$ cat src/rtl/tester_reset_sequencer_pkg.sv
// Shared types and constants for the tester reset sequencer.
// Holds FSM states, verdict codes and the counter-width legality check.
package tester_reset_sequencer_pkg;

    typedef enum logic [1:0] {
        IDLE,
        RESET_HOLD,
        RUN,
        DONE
    } state_t;

    localparam logic [1:0] VERDICT_NONE    = 2'd0;
    localparam logic [1:0] VERDICT_PASS    = 2'd1;
    localparam logic [1:0] VERDICT_FAIL    = 2'd2;
    localparam logic [1:0] VERDICT_TIMEOUT = 2'd3;

    function automatic bit cnt_w_ok(
        input int cnt_w,
        input int reset_cycles,
        input int timeout_cycles
    );
        longint limit;
        int     m;
        if (cnt_w < 1 || reset_cycles < 1 || timeout_cycles < 1)
            return 1'b0;
        m = (reset_cycles > timeout_cycles) ? reset_cycles : timeout_cycles;
        if (cnt_w >= 32)
            return 1'b1;
        limit = longint'(1) << cnt_w;
        return limit > longint'(m);
    endfunction

endpackage

$ cat src/rtl/tester_reset_sequencer_sat_counter.sv
// Saturating up-counter with synchronous clear.
// Holds at all-ones instead of wrapping.
module sat_counter #(
    parameter int W = 16
) (
    input  logic         clock,
    input  logic         reset,
    input  logic         clear,
    input  logic         enable,
    output logic [W-1:0] count
);

    always_ff @(posedge clock) begin
        if (reset || clear)
            count <= '0;
        else if (enable && count != '1)
            count <= count + W'(1);
    end

endmodule

$ cat src/rtl/tester_reset_sequencer.sv
// Drives a tester's reset, then watches finish/fail under a watchdog
// and reports a single pass/fail/timeout verdict.
module tester_reset_sequencer
    import tester_reset_sequencer_pkg::*;
#(
    parameter int RESET_CYCLES   = 4,
    parameter int TIMEOUT_CYCLES = 1000,
    parameter int CNT_W          = 16
) (
    input  logic             clock,
    input  logic             reset,
    input  logic             start,
    output logic             dut_reset,
    input  logic             dut_finish,
    input  logic             dut_fail,
    output logic             busy,
    output logic             done,
    output logic             pass,
    output logic             timeout,
    output logic [CNT_W-1:0] cycle_count
);

    if (!cnt_w_ok(CNT_W, RESET_CYCLES, TIMEOUT_CYCLES)) begin : g_bad_cfg
        $error("tester_reset_sequencer: illegal CNT_W/RESET_CYCLES/TIMEOUT_CYCLES");
    end

    localparam logic [CNT_W-1:0] HOLD_LAST = CNT_W'(RESET_CYCLES - 1);
    localparam logic [CNT_W-1:0] TIMEOUT_C = CNT_W'(TIMEOUT_CYCLES);

    state_t           state;
    state_t           next;
    logic             accept;
    logic [1:0]       verdict;
    logic [CNT_W-1:0] hold_count;

    sat_counter #(.W(CNT_W)) u_hold (
        .clock  (clock),
        .reset  (reset),
        .clear  (accept),
        .enable (state == RESET_HOLD),
        .count  (hold_count)
    );

    // Counting on entry into RUN makes the first RUN cycle read 1.
    sat_counter #(.W(CNT_W)) u_cycle (
        .clock  (clock),
        .reset  (reset),
        .clear  (accept),
        .enable (next == RUN),
        .count  (cycle_count)
    );

    always_comb begin
        next    = state;
        accept  = 1'b0;
        verdict = VERDICT_NONE;
        unique case (state)
            IDLE, DONE: begin
                if (start) begin
                    next   = RESET_HOLD;
                    accept = 1'b1;
                end
            end
            RESET_HOLD: begin
                if (hold_count == HOLD_LAST)
                    next = RUN;
            end
            RUN: begin
                if (dut_fail)
                    verdict = VERDICT_FAIL;
                else if (dut_finish)
                    verdict = VERDICT_PASS;
                else if (cycle_count == TIMEOUT_C)
                    verdict = VERDICT_TIMEOUT;
                if (verdict != VERDICT_NONE)
                    next = DONE;
            end
            default: next = IDLE;
        endcase
    end

    always_ff @(posedge clock) begin
        if (reset) begin
            state     <= IDLE;
            dut_reset <= 1'b1;
            pass      <= 1'b0;
            timeout   <= 1'b0;
        end else begin
            state     <= next;
            dut_reset <= (next != RUN);
            if (accept) begin
                pass    <= 1'b0;
                timeout <= 1'b0;
            end else if (verdict == VERDICT_PASS) begin
                pass    <= 1'b1;
            end else if (verdict == VERDICT_TIMEOUT) begin
                timeout <= 1'b1;
            end
        end
    end

    assign busy = (state == RESET_HOLD) || (state == RUN);
    assign done = (state == DONE);

endmodule

$ cat config.mk
export PLATFORM = asap7
export DESIGN_NAME = tester_reset_sequencer
export DESIGN_NICKNAME = d
export VERILOG_FILES = /design/src/rtl/tester_reset_sequencer_pkg.sv /design/src/rtl/tester_reset_sequencer_sat_counter.sv /design/src/rtl/tester_reset_sequencer.sv
export SDC_FILE = /design/constraint.sdc
export NUM_CORES = 1
export LEC_CHECK = 0
export BUFFER_PORTS_ARGS = -buffer_cell BUFx2_ASAP7_75t_R
export CAP_MARGIN = 10
export CORE_MARGIN = 1
export CORE_UTILIZATION = 45
export CORNER = WC
export CTS_CLUSTER_SIZE = 24
export DETAILED_ROUTE_END_ITERATION = 10
export PLACE_DENSITY = 0.78
export SYNTH_ARGS = -nofsm -noshare
export SYNTH_HDL_FRONTEND = slang
export SYNTH_SLANG_ARGS = --single-unit
$ cat constraint.sdc
# times in ps, capacitances in fF
create_clock -name clock -period 1284 [get_ports clock]
set_input_delay 256.8 -clock clock [delete_from_list [all_inputs] [get_ports clock]]
set_output_delay 256.8 -clock clock [all_outputs]
set_load 1 [all_outputs]
==> flow_metrics.tcl, run 1 <==
set metrics [dict create \
    timing_max_transition_violations_final 0 \
    antenna_violating_nets_post_route 0 \
    antenna_diode_count 0 \
    detail_route.vias_per_cell 6.69 \
    placementRows 29 \
    gr-total-overflow 0 \
    postSynth.topFlopCell "DFFHQNx1_ASAP7_75t_R" \
    count_of_endpoints_failing_hold_in_the_final_timing_report 0 \
    crit_required_ps 1027 \
    initialDrtViolationCount 69 \
    synthesis.area_um2 28.7 \
    top_library_cells_by_usage_in_the_layout_fill_and_taps_aside "DFFHQNx1_ASAP7_75t_R (37), BUFx2_ASAP7_75t_R (32), INVx1_ASAP7_75t_R (26), OAI21x1_ASAP7_75t_R (16)" \
    totalNegativeSetupSlack_ps 0 \
    m2_length_um 195 \
    timing.critical_path.fanout_max 7 \
    clock_tree.htree_level_count 2 \
    clock_sinks 37 \
    synthCells 223 \
    synth_warnings 1 \
    cts.path.max_buffers 2 \
    initial_standard_cell_utilization_of_the_core_pct 46.2 \
    cts.hold.buffers_added 0 \
    crit_arrival_ps 354 \
    syn_area_per_cell_um2 0.129 \
    cts_tree "built" \
    grt_setup_unrepaired "false" \
    drtPass1Iterations 3 \
    postRouteWirelength_um 467 \
    postCtsSetupBuffers 0 \
    ys_seq_area_share_pct 37.5 \
    netlist-cell-type-count 31 \
    m4RoutedLength_um 37 \
    cts_root_buf "BUFx2_ASAP7_75t_R" \
    wl_per_cell_um 1.60 \
    track_usage_pct 5.99 \
    mostFrequentLayoutCell "DFFHQNx1_ASAP7_75t_R" \
    vdd_drop_max_uv 334 \
    die_h_um 9.99 \
    first_global_vias 1796 \
    async_flop_share_pct 0 \
    status "complete, no violations" \
    final_setup_violation_count 0 \
    path_cells "INVx1 > NAND2x1 > AND2x2 > INVx1 > BUFx2" \
    core_area_um2 62.2 \
    worst_path_max_delay_cell "DFFHQNx1_ASAP7_75t_R" \
    startpoint_type "flop" \
    boundaryPins 26 \
    synth-seq-cells 37 \
    min_period_ps 611 \
    wl_m3_um 223 \
    worst_slew_pin_slew_ps 193 \
    timing.fmax_mhz 1640 \
    power.leakage_nw 392 \
    post-route-period-util_pct 47.6 \
    clock_skew_ps 8.01 \
    place_inst 284 \
    grt_start_max_net_pins 29 \
    syn-num-nets 228 \
    critPathKind "flop to output port" \
    cpPeakStageDelay_ps 123 \
    die_w_um 9.99 \
    vias 1947 \
    critPathMostFrequentCell "INVx1_ASAP7_75t_R" \
    final_design_area_no_fill_um2 30.4 \
    nets 238 \
    place_congestion 0.548 \
    dieArea_um2 99.8 \
    worst_hold_path_type "flop to flop" \
    syn_to_final_growth_pct 5.84 \
    drv_cap 0 \
    layout-drive-gt1-share_pct 29.2 \
    final_cell_count_no_fill 291 \
    post_cts_resize_count 0 \
    dpl.hpwl_um 348 \
    drc 0 \
    placedInstanceArea_um2 29.9 \
    max_slew_margin_pct 39.6 \
    grt_first_pass_wirelength_um 791 \
    port_buffers 25 \
    end_kind "output port" \
    power_density_nw_per_um2 1400 \
    path_clk_slew_ps 51 \
    number_of_cts_inserted_buffers 5 \
    clock_insertion_delay_at_the_later_pin_of_the_skew_report_ps 77 \
]
-- registers in the layout (all words and copies together), names as in the netlist --
register / flops
pass: 1
state: 2
u_cycle.count: 16
u_hold.count: 16
timeout: 1
dut_reset: 1
-- through the flow --
stage	setup slack (ps)	utilization, %	hold slack [ps]	power (mW)
after floorplan	722	-	76.3	0.0303
after global placement	670	48.0	78.5	0.0306
after detailed placement	660	48.0	79.1	0.0306
after CTS	673	48.9	78.8	0.0426
after global routing	652	48.9	83.7	0.0436
final	673	48.9	77.9	0.0424
-- layout make-up --
class / count / area (um2)
clock buffers: 7 / 0.554
fillers: 308 / 31.7
inverters: 26 / 1.14
multi-input cells: 137 / 14.3
flip-flops and latches: 37 / 10.8
well taps: 58 / 1.69
repair buffers: 26 / 1.90
-- logic make-up (layout without fill, tap and decap cells) --
logic type / Yosys count / in the layout / synth area share (%)
flip-flops: 37 / 37 / 37.5
AND/OR/NAND/NOR: 85 / 85 / 28.5
buffers and inverters: 49 / 59 / 12.5
AO/OA/AOI/OAI: 50 / 50 / 20.3
XOR/XNOR: 2 / 2 / 1.12
-- report_power, final --
| group | leakage, nW | switching (mW) | internal (mW) | total, mW |
|---|---|---|---|---|
| clock network | 7.54 | 0.00817 | 0.00481 | 0.0130 |
| logic | 291 | 0.00136 | 0.000709 | 0.00235 |
| registers | 94.1 | 0.000222 | 0.0268 | 0.0271 |
| total | 392 | 0.00975 | 0.0323 | 0.0424 |
-- metal layers --
layer | GRT usage (%) | part of all wire (%) | vias up
M7 | 0 | 0 | -
M6 | 0 | 0 | 0
M5 | 1.54 | 2.4 | 0
M4 | 2.92 | 7.9 | 19
M3 | 11.1 | 48 | 101
M2 | 13.7 | 42 | 1031
M1 | - | - | 796
-- Yosys cell counts (2+ instances only) --
cell type              n  area share [%]
OR4x2_ASAP7_75t_R      3             1.2
OR4x1_ASAP7_75t_R     10             3.6
INVx1_ASAP7_75t_R     26             4.0
AND5x1_ASAP7_75t_R     2            0.81
BUFx3_ASAP7_75t_R      4             1.2
OAI21x1_ASAP7_75t_R   16             6.5
AND2x2_ASAP7_75t_R     6             1.8
OR5x1_ASAP7_75t_R      5             2.0
BUFx2_ASAP7_75t_R      9             2.3
XOR2x2_ASAP7_75t_R     2             1.1
DFFHQNx1_ASAP7_75t_R  37              38
OR2x2_ASAP7_75t_R      4             1.2
BUFx6f_ASAP7_75t_R    10             5.1
AOI21x1_ASAP7_75t_R    8             3.2
OA21x2_ASAP7_75t_R     2            0.71
AND4x1_ASAP7_75t_R     4             1.4
OA211x2_ASAP7_75t_R   13             5.3
OR3x1_ASAP7_75t_R     14             4.3
AO21x1_ASAP7_75t_R     7             2.1
AOI211x1_ASAP7_75t_R   2             1.2
AND3x1_ASAP7_75t_R    13             4.0
NOR2x1_ASAP7_75t_R     4             1.2
NAND2x1_ASAP7_75t_R   14             4.3
-- critical path: cells and delay by family, from the launching register on --
kind | cells | cell delay [ps]
flip-flops | 1 | 123
buffers and inverters | 3 | 78
AND/OR/NAND/NOR | 2 | 76
-- final timing paths --
path | from | end | slack, ps | cells past startpoint
worst max-delay path | state[1]$_SDFF_PP0_ | busy | 673 | 5
worst min-delay path | timeout$_SDFFE_PP0P_ | timeout$_SDFFE_PP0P_ | 78 | 1
worst min register to register | timeout$_SDFFE_PP0P_ | timeout$_SDFFE_PP0P_ | 78 | 1
worst max register to register | u_cycle.count[0]$_SDFFE_PP0P_ | u_cycle.count[9]$_SDFFE_PP0P_ | 699 | 5
No activity file was read; power rests on OpenSTA's default activity.
==> run 2: changes to the inputs <==
ABC_AREA = 1   (was default)
PLACE_DENSITY = 0.77   (was 0.78)
clock period = 610 ps   (was 1284 ps; I/O delays follow)
==> run 2 against run 1 <==
  * Highest routed layer unchanged
  * Die area grew 33%
  * Synthesized cell count rose by 42%
  * Core utilization up 2.0 points
  * Non-clock buffer count is 1 higher
  * Area after synthesis grew 42%
  * First-iteration DRC count decreased by 68%
==> flow_metrics.tcl, run 2 <==
set metrics [dict create \
    status "complete, no violations" \
    cpPeakStageDelay_ps 123 \
    post_cts_resize_count 0 \
    synthDominantCellAreaShare_pct 26.4 \
    synthCells 316 \
    reg2reg_slack_ps 85 \
    synthesis.area_um2 40.9 \
    end_kind "flop" \
    critPathMostFrequentCell "NOR2x2_ASAP7_75t_R" \
    drv_cap 0 \
    initial_standard_cell_utilization_of_the_core_pct 47.1 \
    boundaryPins 26 \
    wl_per_cell_um 1.55 \
    crit_required_ps 665 \
    dpl.hpwl_um 502 \
    place_inst 402 \
    syn-num-nets 321 \
    clock_insertion_delay_at_the_later_pin_of_the_skew_report_ps 82 \
    ff2ff_path_depth 9 \
    postCtsSetupBuffers 0 \
    timing.fmax_mhz 1900 \
    grt_first_pass_wirelength_mm 1.08 \
    worst_setup_path_endpoint "u_cycle.count[13]$_SDFFE_PP0P_" \
    min_period_ps 525 \
    startpoint "u_cycle.count[3]$_SDFFE_PP0P_" \
    track_usage_pct 6.17 \
    grt_start_max_net_pins 17 \
    mostFrequentLayoutCell "INVx1_ASAP7_75t_R" \
    detail_route.vias_per_cell 6.12 \
    preCtsSetupSlack_ps 91.8 \
    sequential_cell_area_um2 10.8 \
    post-route-util_pct 50.9 \
    dieArea_um2 133 \
    grt_setup_unrepaired "false" \
    worst_path_max_delay_cell "DFFHQNx1_ASAP7_75t_R" \
    async_flop_share_pct 0 \
    placedInstanceArea_um2 43.3 \
    timing.critical_path.fanout_max 11 \
    path_cells "NOR2x2 > NAND3x2 > NOR2x2 > NAND2x2 > NOR2x2 > NAND3x2 > BUFx2 > NAND3x1 > AOI21x1" \
    synth.area.top_cells "DFFHQNx1_ASAP7_75t_R (26%), OAI21x1_ASAP7_75t_R (8.8%), NAND3x1_ASAP7_75t_R (8.6%)" \
    layout-drive-gt1-share_pct 30.1 \
    synth_most_common_cell "INVx1_ASAP7_75t_R" \
    initialDrtViolationCount 22 \
    final_setup_violation_count 0 \
    postRouteWirelength_um 636 \
    totalNegativeSetupSlack_ps 0 \
    commonest_cells_in_the_netlist "INVx1_ASAP7_75t_R (41), DFFHQNx1_ASAP7_75t_R (37), NOR2x1_ASAP7_75t_R (32)" \
    syn_to_final_growth_pct 8.10 \
    core_area_um2 86.8 \
    crit_arrival_ps 581 \
    final_design_area_no_fill_um2 44.2 \
    placementRows 34 \
    power.leakage_nw 522 \
    top_library_cells_by_usage_in_the_layout_fill_and_taps_aside "INVx1_ASAP7_75t_R (41), DFFHQNx1_ASAP7_75t_R (37), BUFx2_ASAP7_75t_R (33), NOR2x1_ASAP7_75t_R (32), OAI21x1_ASAP7_75t_R (31)" \
    cp.buffers_inverters 1 \
    number_of_cts_inserted_buffers 5 \
    fillCellCount 463 \
    antenna_violating_nets_post_route 0 \
    count_of_endpoints_failing_hold_in_the_final_timing_report 0 \
    post-layout-total-power_mw 0.104 \
    critPathKind "flop to flop" \
    vias 2511 \
    rr_endpoint "u_cycle.count[13]$_SDFFE_PP0P_" \
    power_density_nw_per_um2 2350 \
    startpoint_type "flop" \
    post-route-period-util_pct 86.1 \
    nets 346 \
    ys_seq_area_share_pct 26.4 \
    synth_warnings 1 \
    synth-seq-cells 37 \
    first_global_vias 2446 \
    syn_area_per_cell_um2 0.129 \
    layout_setup_ws_ps 84.5 \
    drtPass1Iterations 2 \
    worst_hold_path_type "input port to flop" \
    final_cell_count_no_fill 410 \
    vdd_drop_max_uv 1140 \
    critical-path-top-delay-family "simple AND/OR/NAND/NOR gates" \
    antenna_diode_count 0 \
    clock_skew_ps 10.3 \
    gr-total-overflow 0 \
    worst_hold_slack_ps 54.3 \
    multiInputGateArea_um2 25.8 \
    timing.rr.start "u_cycle.count[3]$_SDFFE_PP0P_" \
    clock_tree.htree_level_count 2 \
    path_clk_slew_ps 54 \
    cts_root_buf "BUFx2_ASAP7_75t_R" \
    timing_max_transition_violations_final 0 \
    worst_slew_pin_slew_ps 177 \
    place_congestion 0.561 \
    synth_largest_area_cell "DFFHQNx1_ASAP7_75t_R" \
    cts_tree "built" \
    crit_path_cell_count 9 \
    max_slew_margin_pct 44.5 \
    reg.largest.list "u_cycle.count (16), u_hold.count (16), state (2)" \
    clock_sinks 37 \
    die_h_um 11.5 \
    drc 0 \
    cts.path.max_buffers 2 \
    cts.hold.buffers_added 0 \
    postSynth.topFlopCell "DFFHQNx1_ASAP7_75t_R" \
    port_buffers 25 \
    netlist-cell-type-count 30 \
    die_w_um 11.5 \
]
==> run 2: cell types whose count changed in the layout (fill, tap and decap cells not counted), sizes merged, moves of 10 or more <==
| cell | change |
|---|---|
| OA211 | -13 |
| OAI21 | +15 |
| NAND3 | +25 |
| XOR2 | +14 |
| AND2 | +10 |
| INV | +28 |
| AOI21 | +20 |
| OR4 | -12 |
| NAND2 | +14 |
| NOR2 | +36 |
| OR3 | -14 |
==> run 2: how the worst min path moves through the flow <==
| stage | from | end | cells past startpoint |
|---|---|---|---|
| 2_1_floorplan | u_hold.count[12]$_SDFFE_PP0P_ | u_hold.count[12]$_SDFFE_PP0P_ | 1 |
| 3_3_place_gp | u_hold.count[12]$_SDFFE_PP0P_ | u_hold.count[12]$_SDFFE_PP0P_ | 1 |
| 3_5_place_dp | u_hold.count[12]$_SDFFE_PP0P_ | u_hold.count[12]$_SDFFE_PP0P_ | 1 |
| 4_1_cts | reset | state[1]$_SDFF_PP0_ | 2 |
| 5_1_grt | reset | state[1]$_SDFF_PP0_ | 2 |
| 6_report | reset | state[1]$_SDFF_PP0_ | 2 |
==> run 2: final cells by class <==
cell class,count,area share [%]
timing repair buffer,27,4.46
clock buffer,8,1.91
inverter,54,6.37
tap,68,4.49
multi-input combinational,216,58.3
sequential,37,24.4
==> run 2: power by group <==
part	switching [mW]	leakage (nW)	total, mW	internal, mW
Combinational	0.00596	414	0.00929	0.00292
Clock	0.0188	14.1	0.0374	0.0185
Sequential	0.000598	94.2	0.0572	0.0565
==> run 2: routing by layer <==
metal | GRT usage (%) | up-vias | routed length (um)
M1 | - | 1049 | -
M2 | 14.4 | 1351 | 278
M3 | 11.7 | 92 | 297
M4 | 1.82 | 19 | 40
M5 | 2.23 | 0 | 20
M6 | 0 | 0 | 0
M7 | 0 | - | 0
==> run 2: cell families (layout without fill, tap and decap cells) <==
family | after synthesis | after routing | share of synthesized area (%)
AO/OA/AOI/OAI | 72 | 72 | 20.2
XOR/XNOR | 16 | 16 | 6.28
buffers and inverters | 63 | 89 | 10.6
flip-flops | 37 | 37 | 26.4
AND/OR/NAND/NOR | 128 | 128 | 36.6
